**src/rtl/mul_arbiter.sv**
```systemverilog
// mul_arbiter: round-robin arbiter sharing one multiplier between two requesters, with a done timeout.
module mul_arbiter #(
  parameter int TMO_CYC = 64
) (
  input  logic        clk,
  input  logic        rst_n,
  input  logic        req0,
  input  logic        req1,
  input  logic [15:0] a0,
  input  logic [15:0] a1,
  input  logic [15:0] b0,
  input  logic [15:0] b1,
  output logic        ack0,
  output logic        ack1,
  output logic [31:0] res,
  output logic        err,
  output logic        busy,
  output logic [15:0] mul_a,
  output logic [15:0] mul_b,
  output logic        mul_st,
  input  logic        mul_idle,
  input  logic        mul_done,
  input  logic [31:0] mul_p
);
  localparam int CW = $clog2(TMO_CYC + 1);
  typedef enum logic [1:0] {IDLE, START, BUSY, RESP} state_t;
  state_t state;
  logic [CW-1:0] cnt;
  logic gnt, last, sel, tmo;
  assign sel = (req0 & req1) ? ~last : req1;
  assign tmo = cnt == CW'(TMO_CYC - 1);
  always_ff @(posedge clk or negedge rst_n)
    if (!rst_n) begin
      state  <= IDLE;
      cnt    <= '0;
      gnt    <= 1'b0;
      last   <= 1'b1;
      ack0   <= 1'b0;
      ack1   <= 1'b0;
      res    <= '0;
      err    <= 1'b0;
      busy   <= 1'b0;
      mul_a  <= '0;
      mul_b  <= '0;
      mul_st <= 1'b0;
    end else
      case (state)
        IDLE: if ((req0 | req1) & mul_idle) begin
          gnt    <= sel;
          mul_a  <= sel ? a1 : a0;
          mul_b  <= sel ? b1 : b0;
          mul_st <= 1'b1;
          busy   <= 1'b1;
          state  <= START;
        end
        START: begin
          mul_st <= 1'b0;
          cnt    <= '0;
          state  <= BUSY;
        end
        BUSY: if (mul_done | tmo) begin
          res   <= mul_done ? mul_p : '0;
          err   <= ~mul_done;
          ack0  <= ~gnt;
          ack1  <= gnt;
          state <= RESP;
        end else cnt <= cnt + CW'(1);
        RESP: begin
          ack0  <= 1'b0;
          ack1  <= 1'b0;
          err   <= 1'b0;
          busy  <= 1'b0;
          last  <= gnt;
          state <= IDLE;
        end
        default: state <= IDLE;
      endcase
endmodule

```
**config.mk**
```make
export PLATFORM = asap7
export DESIGN_NAME = mul_arbiter
export DESIGN_NICKNAME = d
export VERILOG_FILES = /design/src/rtl/mul_arbiter.sv
export SDC_FILE = /design/constraint.sdc
export NUM_CORES = 1
export LEC_CHECK = 0
export ABC_CLOCK_PERIOD_IN_PS = 300
export BUFFER_PORTS_ARGS = -buffer_cell BUFx2_ASAP7_75t_R
export CORE_ASPECT_RATIO = 1.1
export CORE_MARGIN = 2
export CORE_UTILIZATION = 49
export CORNER = TC
export CTS_CLUSTER_SIZE = 25
export DETAILED_ROUTE_END_ITERATION = 12
export MAX_ROUTING_LAYER = M5
export PLACE_DENSITY_LB_ADDON = 0.12
export SKIP_LAST_GASP = 1
export SLEW_MARGIN = 10
export SYNTH_ARGS = -nofsm -noshare
export SYNTH_HDL_FRONTEND = slang
export SYNTH_SLANG_ARGS = --single-unit
export TNS_END_PERCENT = 20
```
**constraint.sdc**
```tcl
# times in ps, capacitances in fF
create_clock -name clk -period 300 [get_ports clk]
set_input_delay 60 -clock clk [delete_from_list [all_inputs] [get_ports clk]]
set_output_delay 60 -clock clk [all_outputs]
set_load 2 [all_outputs]
```
# Yosys cells after proc, flatten, opt, wreduce, memory -nomap -nowiden
# Index checks and enable logic that the tools add are counted.
dict set report totals {
  regBits 80
  in_bits 102
  elab_cells 57
  out_inout_bits 69
}
dict set report classes {
  add_sub_neg 1
  bitwise_logic 7
  eq_ne 7
  reduce_logical 12
  mux 18
}
# operator n
set ops {}
lappend ops {{16-bit two-way mux} 2}
lappend ops {{32-bit two-way mux} 1}
lappend ops {{7-bit case mux with 2 select lines} 1}
lappend ops {{2-bit AND reduction} 7}
lappend ops {{1-bit case mux with 2 select lines} 5}
lappend ops {{2-bit case mux with 4 select lines} 1}
lappend ops {{2-bit nonzero test} 4}
lappend ops {{7-bit by 1-bit adder with 7-bit output, second input constant} 1}
lappend ops {{7-bit by 6-bit == test with 1-bit output, second input constant} 1}
lappend ops {{7-bit two-way mux} 1}
lappend ops {{2-bit inequality test, second input constant} 3}
lappend ops {{1-bit two-way mux} 5}
lappend ops {{2-bit == test, second input constant} 2}
lappend ops {{2-bit two-way mux} 2}
lappend ops {{1-bit inverter} 3}
lappend ops {{1-bit bitwise AND} 2}
lappend ops {{2-bit by 1-bit == test with 1-bit output, second input constant} 1}
lappend ops {{2-bit logical NOT} 1}
lappend ops {{1-bit bitwise OR} 2}

# Depth between registers and ports, before layout
# Gate-level depths: netlist (run 1).
dict set report depth {
  depth_word 4
  ltp_mapped 6
  mapped_depth_nobuf 4
}

# Worst setup path after synthesis (run 1)
# OpenSTA, ideal clock, no wires.
dict set report synth_timing {
  path_type {register -> register}
  startpoint {register cnt[1]}
  endpoint {register ack0}
  stages_incl_launch_ff 6
  arrival_ps 247.1
  required_ps 272.2
  setup_ps 27.8
  slack_ps 25.1
  path_buffers 1
  synth_period_minus_slack_ps 274.9
  path_cell_list {DFFASRHQNx1 OR5x1 OR3x1 AO21x2 BUFx4f OAI22x1}
}
dict set report synth_via {
  elab_chain_len 4
}
# element line_no
set synth_rtl {}
lappend synth_rtl {{start, declared} 28} ;# logic [CW-1:0] cnt;
lappend synth_rtl {{start signal, assigned} 67} ;# end else cnt <= cnt + CW'(1);
lappend synth_rtl {{7-bit by 6-bit == test with 1-bit output} 31} ;# assign tmo = cnt == CW'(TMO_CYC - 1);
lappend synth_rtl {{1-bit bitwise OR} 61} ;# BUSY: if (mul_done | tmo) begin
lappend synth_rtl {{2-bit inequality test (no line)} n/a}
lappend synth_rtl {{2-bit AND reduction (no line)} n/a}
lappend synth_rtl {{end signal, assigned} 64} ;# ack0 <= ~gnt;
lappend synth_rtl {{end, declared} 13} ;# output logic ack0,
# No other way between the ends.
# A chain may end at the register's enable or synchronous reset.

# Worst setup path after layout (run 1)
dict set report layout_timing {
  startpoint {register cnt[4]}
  endpoint {register res[8]}
}
dict set report layout_via {
  elab_chain_len 3
}
# element line_no
set layout_rtl {}
lappend layout_rtl {{7-bit by 6-bit == test with 1-bit output} 31}
lappend layout_rtl {{1-bit bitwise OR} 61}
lappend layout_rtl {{2-bit AND reduction (no line)} n/a}
lappend layout_rtl {{end signal, assigned} 62} ;# res <= mul_done ? mul_p : '0;
lappend layout_rtl {{end, declared} 15} ;# output logic [31:0] res,
# No other way between the ends.

==> results by group, run 1 <==
Clock network
  – CTS tree: built
  – Reg clk slew, reported paths: 27 ps
  – CTS Buf Count: 9
  – Clock latency on the worst-skew pair: 65 ps
  – CTS Sinks: 80
  – Clock tree buffer depth: 2
  – Cts hold-fix bufs: 0
  – CTS resizes: 0
  – H-tree depth: 3
  – CTS root buffer: BUFx4

Power
  – Worst vdd ir: 7870 uV
  – Clock power frac: 0.143
  – Cell Int Power: 895 uW
  – Combinational share of power: 0.461
  – Pwr dens: 18900 nW/um2
  – Static Leak: 49.5 nW
  – Sw Pwr: 595 uW
  – Sw Share: 0.399
  – Sequential power share: 0.397

Global routing
  – Vias in the first global route: 4308
  – Pin count of the biggest net entering global routing: 38
  – Global-route wire length before repair: 2310 um
  – Overflow after GRT: 0
  – All-Layer GR Usage: 0.105

Setup path
  – R2r startpoint: cnt[4]
  – Setup slack, reg-to-reg: -6 ps
  – R2R depth: 4
  – WP depth: 4
  – Delay-heaviest family, CP: compound AO/OA/AOI/OAI gates
  – CP startpoint kind: flop
  – Cell Chain, Critical Path: OR5x1 -> OR3x1 -> AO21x1 -> AO32x1
  – Worst endpoint required time: 359 ps
  – Crit path buffers/inverters: 0
  – Critical Path AT: 365 ps
  – CP endpoint kind: flop
  – R2r endpoint: res[8]
  – Slowest-stage cell, CP: DFFASRHQNx1
  – Setup CP Type: flop to flop
  – Max Fanout on Critical Path: 17
  – Crit-path max cell delay: 70 ps

Finish
  – FILL cells: 626
  – Fin cells: 708
  – Final core utilization: 0.686
  – Antenna cell count: 0
  – Nets: 723
  – Area grow syn2layout: 34.1%
  – Share of post-route cells with drive strength above 1: 0.398

Logic synthesis
  – Yosys top cell area share: 0.517
  – Area leader, netlist: DFFASRHQNx1
  – Cells after synthesis: 373
  – Synth Register Bits: 80
  – Count leader, synth: DFFASRHQNx1
  – Post-synthesis cell type count: 26
  – Yosys warning total: 1
  – Register area share after synthesis: 0.517
  – Synth Area per Inst: 0.157 um2
  – Ys async rst share: 1.00
  – Synth Flop Type: DFFASRHQNx1
  – Post-Syn Area: 58.7 um2
  – Top post-synthesis cells by count: DFFASRHQNx1, INVx1, AOI21x1, OA211x2, AOI211x1
  – Area contributors post-synth: DFFASRHQNx1, AOI211x1, AOI21x1

STA
  – Tmin final: 306 ps
  – Count of final hold-check violations: 0
  – Tcrit/Tclk final: 1.02
  – Fin. max-slew vios: 0
  – # setup viols final: 14
  – Worst-Margin Slew: 136 ps
  – Worst Skew: 4.28 ps
  – Slew HR: 0.576
  – FMAX: 3270 MHz
  – RSZ-0062 raised after global routing: yes
  – Hold slack: 14.1 ps
  – Setup ws final: -6.11 ps

Drt
  – TritonRoute pass-1 iters: 4
  – Vias per inst: 6.77
  – Routed Antenna Nets: 0
  – Drc violations: 0
  – Vias post-DR: 4793
  – Iteration-0 DRC count of the detailed router: 130
  – Routed WL: 1550 um
  – Wire length per cell: 2.19 um

Floorplanning
  – Die footprint: 223 um2
  – Die Y: 15.5 um
  – FP Rows: 41
  – Die width: 14.4 um
  – Core area: 115 um2
  – I/O pins: 171
  – Initial Utilization: 0.511

Placed design
  – GPL Wtd Cong: 0.599
  – I/O Buffers: 170
  – Hpwl dp: 1220 um
  – Cells after DPL: 691
  – Pre-CTS setup slack: 5.77 ps

Outcome
  – Violated checks: setup timing
  – Outcome: finished, violations left

Run
  – Max Cap Viol: 0

Worst hold path
  – Min-delay worst type: input port to async pin
state kept, by name (all words and copies together), names as in the netlist, 2 cells and up:
name	cells
state	2
cnt	7
res	32
mul_a	16
mul_b	16
through the flow:
stage          instance area (um2)  power [mW]  TNS (ps)
3_5_place_dp                  76.4        1.30         0
2_1_floorplan                 62.2        1.06         0
5_1_grt                       78.7        1.55      -107
3_3_place_gp                  76.4        1.28         0
6_report                      78.7        1.49     -62.3
4_1_cts                       78.6        1.50    -0.180
final cells by class:
class	instances	area [um2]	area share
Clock buffer	11	1.30	0.0165
Clock inverter	5	0.962	0.0122
Multi-Input combinational cell	183	22.5	0.286
Tie cell	80	3.50	0.0445
Tap cell	82	2.39	0.0304
Inverter	77	3.37	0.0428
Timing Repair Buffer	190	14.4	0.183
Sequential cell	80	30.3	0.385
per-layer routing:
layer / wire (um) / share of wire / track usage
M2: 521 / 0.34 / 0.169
M3: 653 / 0.42 / 0.138
M4: 211 / 0.14 / 0.0401
M5: 166 / 0.11 / 0.0543
M6: 0 / 0 / -
M7: 0 / 0 / -
cells in the final DEF (no fill, tap or decap), types with 3 or more instances in the layout:
master	instances
AND2x2	3
BUFx3	17
DFFASRHQNx1	80
BUFx4	9
INVx1	77
AOI211x1	33
OR3x1	4
NOR2x1	4
OAI21x1	7
TIEHIx1	80
OR4x1	4
OA21x2	4
AOI21x1	34
NAND2x1	4
OA211x2	34
BUFx2	170
AO32x1	32
AO21x1	8
how the worst max path moves through the flow:
stage	start	endpoint	slack, ps
after global placement	cnt[4]	res[16]	10
after CTS	cnt[4]	res[19]	-0.2
after global routing	cnt[4]	res[3]	-9
after floorplan	cnt[1]	ack0	25
after detailed placement	cnt[4]	res[19]	6
final	cnt[4]	res[8]	-6
cell families (layout without fill, tap and decap cells):
kind of cell           count (synthesis)  after routing  synth area share
other                                  1             80          0.000745
AOI/OAI and AO/OA                    154            155             0.335
and+or+nand+nor                       28             28            0.0467
buffers and inverters                110            283             0.101
DFF                                   80             80             0.517
power by group through the flow:
stage / registers, mW / logic (mW) / clock network (mW)
after floorplan: 0.596 / 0.462 / 0
after global placement: 0.600 / 0.685 / 0
after detailed placement: 0.603 / 0.694 / 0
after CTS: 0.593 / 0.695 / 0.216
after global routing: 0.600 / 0.725 / 0.226
final: 0.592 / 0.687 / 0.213
repair_timing:
item	in CTS	in global routing
gates cloned	0	1
setup endpoints to repair	1	29
setup buffers	0	0
Power figures use the tool's default switching activity.
==> run 2: changes to the inputs <==
Settings changed: BUFFER_PORTS_ARGS -buffer_cell BUFx2_ASAP7_75t_R to default, DONT_BUFFER_PORTS from default to 1.
==> results by group, run 2 (synthesized netlist as in run 1, its figures left out) <==
Global routing
  – Global-route wire length before repair: 2180 um (was 2310 um)
  – Vias in the first global route: 3955 (was 4308)
  – Overflow after GRT: 0 (unchanged)
  – All-Layer GR Usage: 0.0996 (was 0.105)
  – Pin count of the biggest net entering global routing: 81 (was 38)

Finish
  – Largest register FFs: 32 (unchanged)
  – Final core utilization: 0.608 (was 0.686)
  – Antenna cell count: 0 (unchanged)
  – Share of post-route cells with drive strength above 1: 0.266 (was 0.398)
  – Most frequent cells in the layout: DFFASRHQNx1, TIEHIx1, INVx1, BUFx2 (was BUFx2, DFFASRHQNx1, TIEHIx1, INVx1)
  – Largest reg by FF count: res (unchanged)
  – Fin cells: 594 (was 708)
  – Nets: 610 (was 723)
  – Area grow syn2layout: 18.9% (was 34.1%)
  – Largest registers: res (32), mul_a (16), mul_b (16) (unchanged)
  – Fin area: 69.8 um2 (was 78.7 um2)

Run
  – Max Cap Viol: 0 (unchanged)

Drt
  – Iteration-0 DRC count of the detailed router: 200 (was 130)
  – Vias post-DR: 4371 (was 4793)
  – Routed WL: 1480 um (was 1550 um)
  – Routed Antenna Nets: 0 (unchanged)
  – Vias per inst: 7.36 (was 6.77)
  – Drc violations: 0 (unchanged)
  – Wire length per cell: 2.49 um (was 2.19 um)
  – TritonRoute pass-1 iters: 4 (unchanged)

STA
  – Slew HR: 0.548 (was 0.576)
  – Fin. max-slew vios: 0 (unchanged)
  – RSZ-0062 raised after global routing: yes (unchanged)
  – Count of final hold-check violations: 0 (unchanged)
  – Tmin final: 306 ps (about the same)
  – Tcrit/Tclk final: 1.02 (about the same)
  – Hold slack: 0.281 ps (was 14.1 ps)
  – Setup ws final: -6.00 ps (was -6.11 ps)
  – FMAX: 3270 MHz (about the same)
  – Worst Skew: 4.10 ps (was 4.28 ps)
  – # setup viols final: 24 (was 14)
  – Worst-Margin Slew: 145 ps (was 136 ps)

Floorplanning
  – Die Y: 15.5 um (unchanged)
  – I/O pins: 171 (unchanged)
  – Initial Utilization: 0.511 (unchanged)
  – Die footprint: 223 um2 (unchanged)
  – Die width: 14.4 um (unchanged)
  – Core area: 115 um2 (unchanged)
  – FP Rows: 41 (unchanged)

Placed design
  – Hpwl dp: 1080 um (was 1220 um)
  – I/O Buffers: 0 (was 170)
  – Cells after DPL: 514 (was 691)
  – GPL Wtd Cong: 0.605 (was 0.599)
  – Placed Area: 63.3 um2 (was 76.4 um2)

Power
  – Clock power frac: 0.146 (was 0.143)
  – Combinational share of power: 0.404 (was 0.461)
  – Sw Pwr: 553 uW (was 595 uW)
  – Sw Share: 0.417 (was 0.399)
  – Cell Int Power: 771 uW (was 895 uW)
  – Static Leak: 40.6 nW (was 49.5 nW)
  – Pwr dens: 19000 nW/um2 (was 18900 nW/um2)
  – Worst vdd ir: 7140 uV (was 7870 uV)
  – Sequential power share: 0.449 (was 0.397)

Clock network
  – CTS tree: built (unchanged)
  – CTS Buf Count: 9 (unchanged)
  – H-tree depth: 3 (unchanged)
  – Reg clk slew, reported paths: 26 ps (was 27 ps)
  – CTS Sinks: 80 (unchanged)
  – Post-CTS setup buffers: 0 (unchanged)
  – Clock tree buffer depth: 2 (unchanged)
  – CTS root buffer: BUFx4 (unchanged)
  – Clock latency on the worst-skew pair: 64 ps (was 65 ps)

Worst hold path
  – Min-delay worst type: input port to async pin (unchanged)

Setup path
  – Worst endpoint required time: 358 ps (was 359 ps)
  – CP startpoint kind: flop (unchanged)
  – Critical Path AT: 364 ps (was 365 ps)
  – Setup CP Type: flop to flop (unchanged)
  – Setup slack, reg-to-reg: -6 ps (about the same)
  – Max Fanout on Critical Path: 35 (was 17)
  – CP endpoint kind: flop (unchanged)

Outcome
  – Outcome: finished, violations left (unchanged)
  – Violated checks: setup timing (unchanged)
## run 2: cell count changes in the layout (fill, tap and decap cells not counted)
cell and change:
BUFx6f +1, CKINVDCx5p33 -2, INVx4 +2, BUFx2 -106, BUFx10 -1, BUFx3 -7
AO21x1 -1
## run 2: per-stage QoR
stage               setup WS, ps  setup TNS (ps)  power (mW)
detailed placement          3.66               0        1.12
floorplan                   25.1               0        1.06
CTS                        -2.03           -11.3        1.33
global placement            9.82               0        1.12
global route               -10.8            -266        1.38
finish                     -6.00           -73.0        1.32
## run 2: final timing paths
| kind | startpoint | to | cells past startpoint |
|---|---|---|---|
| min reg2reg | mul_b[8] | mul_b[8] | 1 |
| max reg2reg | cnt[4] | res[31] | 4 |
| min in group clk | a0[8] | mul_a[8] | 2 |
| min | rst_n | cnt[3] | 1 |
| max in group asynchronous | rst_n | last | 1 |
| max | cnt[4] | res[31] | 4 |
## run 2: repair_timing
action	in CTS	in global routing
endpoints found under the setup margin	15	32
endpoints found under the hold margin	128	16
pin swaps	0	0
hold buffers	49	16
## run 2: area by class of cell
type	count	area (um2)
well taps	82	2.39
flip-flops and latches	80	30.3
clock inverters	5	0.496
clock buffers	10	1.12
repair buffers	78	6.15
multi-input cells	182	22.4
inverters	77	3.37
fillers	639	45.0
tie cells	80	3.50
## run 2: metal layers
layer  vias up  global-route usage  wire length [um]  part of all wire
M4         115              0.0450               228              0.15
M3         397               0.128               608              0.41
M1        1513                   -                 -                 -
M2        2346               0.158               483              0.33
M6           0                   -                 0                 0
M5           0              0.0531               162              0.11
M7           -                   -                 0                 0
## run 2: worst max-delay path, stage by stage (launching register included)
cell and delay, ps:
DFFASRHQNx1 71, OR5x1 66, OR3x1 41, AO21x2 63
AO32x1 52
## run 2: power groups by stage
stage | Clock, mW | Sequential (mW) | Combinational [mW]
after floorplan | 0 | 0.596 | 0.462
after global placement | 0 | 0.604 | 0.514
after detailed placement | 0 | 0.605 | 0.520
after CTS | 0.197 | 0.596 | 0.538
after global routing | 0.207 | 0.604 | 0.569
final | 0.194 | 0.595 | 0.535
==> run 3: changes to the inputs <==
Settings changed: CORE_UTILIZATION 49 to 63.
==> results by group, run 3 (synthesized netlist as in run 1, its figures left out) <==
Outcome
  – Outcome: finished, violations left (unchanged)
  – Violated checks: setup timing (unchanged)

Power
  – Worst vdd ir: 6320 uV (was 7140 uV)
  – Tot Pwr: 1.35 mW (was 1.32 mW)
  – Sw Pwr: 575 uW (was 553 uW)
  – Static Leak: 41.6 nW (was 40.6 nW)
  – Pwr dens: 19000 nW/um2 (about the same)
  – Sw Share: 0.427 (was 0.417)
  – Sequential power share: 0.439 (was 0.449)
  – Cell Int Power: 772 uW (was 771 uW)
  – Combinational share of power: 0.428 (was 0.404)
  – Clock power frac: 0.133 (was 0.146)

Finish
  – Nets: 628 (was 610)
  – Fin cells: 603 (was 594)
  – Most frequent cells in the layout: BUFx2, DFFASRHQNx1, TIEHIx1, INVx1 (was DFFASRHQNx1, TIEHIx1, INVx1, BUFx2)
  – Commonest non-fill, non-tap cell in the layout: BUFx2
  – Share of post-route cells with drive strength above 1: 0.292 (was 0.266)
  – Largest registers: res (32), mul_a (16), mul_b (16) (unchanged)
  – Area grow syn2layout: 20.7% (was 18.9%)
  – Storage element area: 30.3 um2 (unchanged)
  – Largest register FFs: 32 (unchanged)
  – Largest reg by FF count: res (unchanged)
  – Antenna cell count: 0 (unchanged)
  – FILL cells: 374 (was 639)
  – Multi-input gate area: 22.5 um2 (was 22.4 um2)

Drt
  – Vias per inst: 7.57 (was 7.36)
  – Routed WL: 1500 um (was 1480 um)
  – Drc violations: 0 (unchanged)
  – Wire length per cell: 2.49 um (about the same)
  – Vias post-DR: 4567 (was 4371)
  – Iteration-0 DRC count of the detailed router: 183 (was 200)
  – Routed Antenna Nets: 0 (unchanged)
  – TritonRoute pass-1 iters: 4 (unchanged)

Placed design
  – Pre-CTS setup slack: 6.87 ps (was 3.66 ps)
  – Cells after DPL: 503 (was 514)
  – I/O Buffers: 0 (unchanged)
  – GPL Wtd Cong: 0.602 (was 0.605)
  – Hpwl dp: 1070 um (was 1080 um)

Clock network
  – Post-CTS setup buffers: 0 (unchanged)
  – H-tree depth: 3 (unchanged)
  – CTS Buf Count: 9 (unchanged)
  – Clock latency on the worst-skew pair: 67 ps (was 64 ps)
  – CTS root buffer: BUFx2 (was BUFx4)
  – Reg clk slew, reported paths: 43 ps (was 26 ps)
  – CTS tree: built (unchanged)
  – Clock tree buffer depth: 2 (unchanged)
  – CTS Sinks: 80 (unchanged)

Setup path
  – R2r endpoint: res[9] (was res[31])
  – R2r startpoint: cnt[4] (unchanged)
  – Max Fanout on Critical Path: 18 (was 35)
  – Crit-path max cell delay: 76 ps (was 71 ps)
  – Setup CP Type: flop to flop (unchanged)
  – CP startpoint kind: flop (unchanged)
  – R2R depth: 5 (was 4)
  – Setup slack, reg-to-reg: -3 ps (was -6 ps)
  – CP endpoint kind: flop (unchanged)
  – Slowest-stage cell, CP: DFFASRHQNx1 (unchanged)
  – Cell Chain, Critical Path: OR5x1 -> OR3x1 -> AO21x2 -> AO32x1 -> BUFx2 (was OR5x1 -> OR3x1 -> AO21x2 -> AO32x1)
  – Worst endpoint required time: 365 ps (was 358 ps)
  – Critical Path AT: 368 ps (was 364 ps)

Run
  – Max Cap Viol: 0 (unchanged)

STA
  – FMAX: 3310 MHz (was 3270 MHz)
  – # setup viols final: 5 (was 24)
  – Fin. max-slew vios: 0 (unchanged)
  – Worst-Margin Slew: 134 ps (was 145 ps)
  – Tcrit/Tclk final: 1.01 (was 1.02)
  – Setup ws final: -2.57 ps (was -6.00 ps)
  – Slew HR: 0.581 (was 0.548)
  – Worst Skew: 6.61 ps (was 4.10 ps)
  – Tmin final: 303 ps (was 306 ps)
  – Setup TNS: -5.60 ps (was -73.0 ps)
  – Hold slack: 4.61 ps (was 0.281 ps)
  – RSZ-0062 raised after global routing: yes (unchanged)
  – Count of final hold-check violations: 0 (unchanged)

Floorplanning
  – Die footprint: 186 um2 (was 223 um2)
  – Initial Utilization: 0.662 (was 0.511)
  – Die Y: 14.1 um (was 15.5 um)
  – Die width: 13.2 um (was 14.4 um)
  – Core area: 88.7 um2 (was 115 um2)
  – I/O pins: 171 (unchanged)
  – FP Rows: 36 (was 41)

Global routing
  – Vias in the first global route: 4169 (was 3955)
  – Pin count of the biggest net entering global routing: 81 (unchanged)
  – Global-route wire length before repair: 2250 um (was 2180 um)
  – Overflow after GRT: 0 (unchanged)
  – All-Layer GR Usage: 0.123 (was 0.0996)

Worst hold path
  – Hold_sp: req1
  – Hold path depth: 2
  – Worst Hold End: gnt
  – Min-delay worst type: input port to flop (was input port to async pin)
==> run 3: cell types whose count changed in the layout (fill, tap and decap cells not counted), moves of 2 or more <==
cell,previous run,this run
BUFx2,64,91
BUFx6f,3,1
INVx3,0,2
BUFx4,9,0
INVx4,2,0
==> run 3: power groups by stage <==
stage / combinational, mW / clock, mW / sequential, mW
after floorplan: 0.462 / 0 / 0.596
after global placement: 0.510 / 0 / 0.599
after detailed placement: 0.517 / 0 / 0.602
after CTS: 0.577 / 0.180 / 0.591
after global routing: 0.610 / 0.190 / 0.599
final: 0.577 / 0.179 / 0.591
==> run 3: worst max path at each step <==
stage,start,slack [ps],cells after the start,end
after detailed placement,cnt[4],7,4,res[12]
after global placement,cnt[4],11,4,res[8]
final,cnt[4],-3,5,res[9]
after floorplan,cnt[1],25,5,ack0
after global routing,cnt[4],-9,5,res[2]
after CTS,cnt[4],-2,4,res[30]
==> run 3: layout make-up <==
| type | count | share of cell area |
|---|---|---|
| Timing Repair Buffer | 95 | 0.104 |
| Multi-Input combinational cell | 183 | 0.318 |
| Sequential cell | 80 | 0.428 |
| Tie cell | 80 | 0.0494 |
| Clock inverter | 6 | 0.0117 |
| Tap cell | 72 | 0.0296 |
| Inverter | 77 | 0.0475 |
| Clock buffer | 10 | 0.0121 |
==> run 3: timing repair <==
item	4_1_cts	5_1_grt
endpoints found under the setup margin	9	28
hold endpoints to repair	145	1
gates cloned	1	0
pin swaps	1	0
hold buffers	82	1
==> run 3: through the flow <==
step | instance area, um2 | utilization
finish | 70.9 | 0.799
floorplan | 62.2 | -
global placement | 62.9 | 0.709
CTS | 70.8 | 0.798
global route | 70.9 | 0.799
detailed placement | 62.9 | 0.709
==> run 3: worst max-delay path, delay by kind of cell (launching register included) <==
family	cells	cell delay [ps]
AO/OA/AOI/OAI	2	91
buffers and inverters	1	20
flip-flops	1	76
AND/OR/NAND/NOR	2	108
==> run 3: metal layers <==
metal	vias to the layer above	global-route usage	routed length [um]
M7	-	-	0
M6	0	-	0
M5	0	0.0588	170
M4	112	0.0356	213
M3	504	0.177	666
M2	2399	0.197	453
M1	1552	-	-
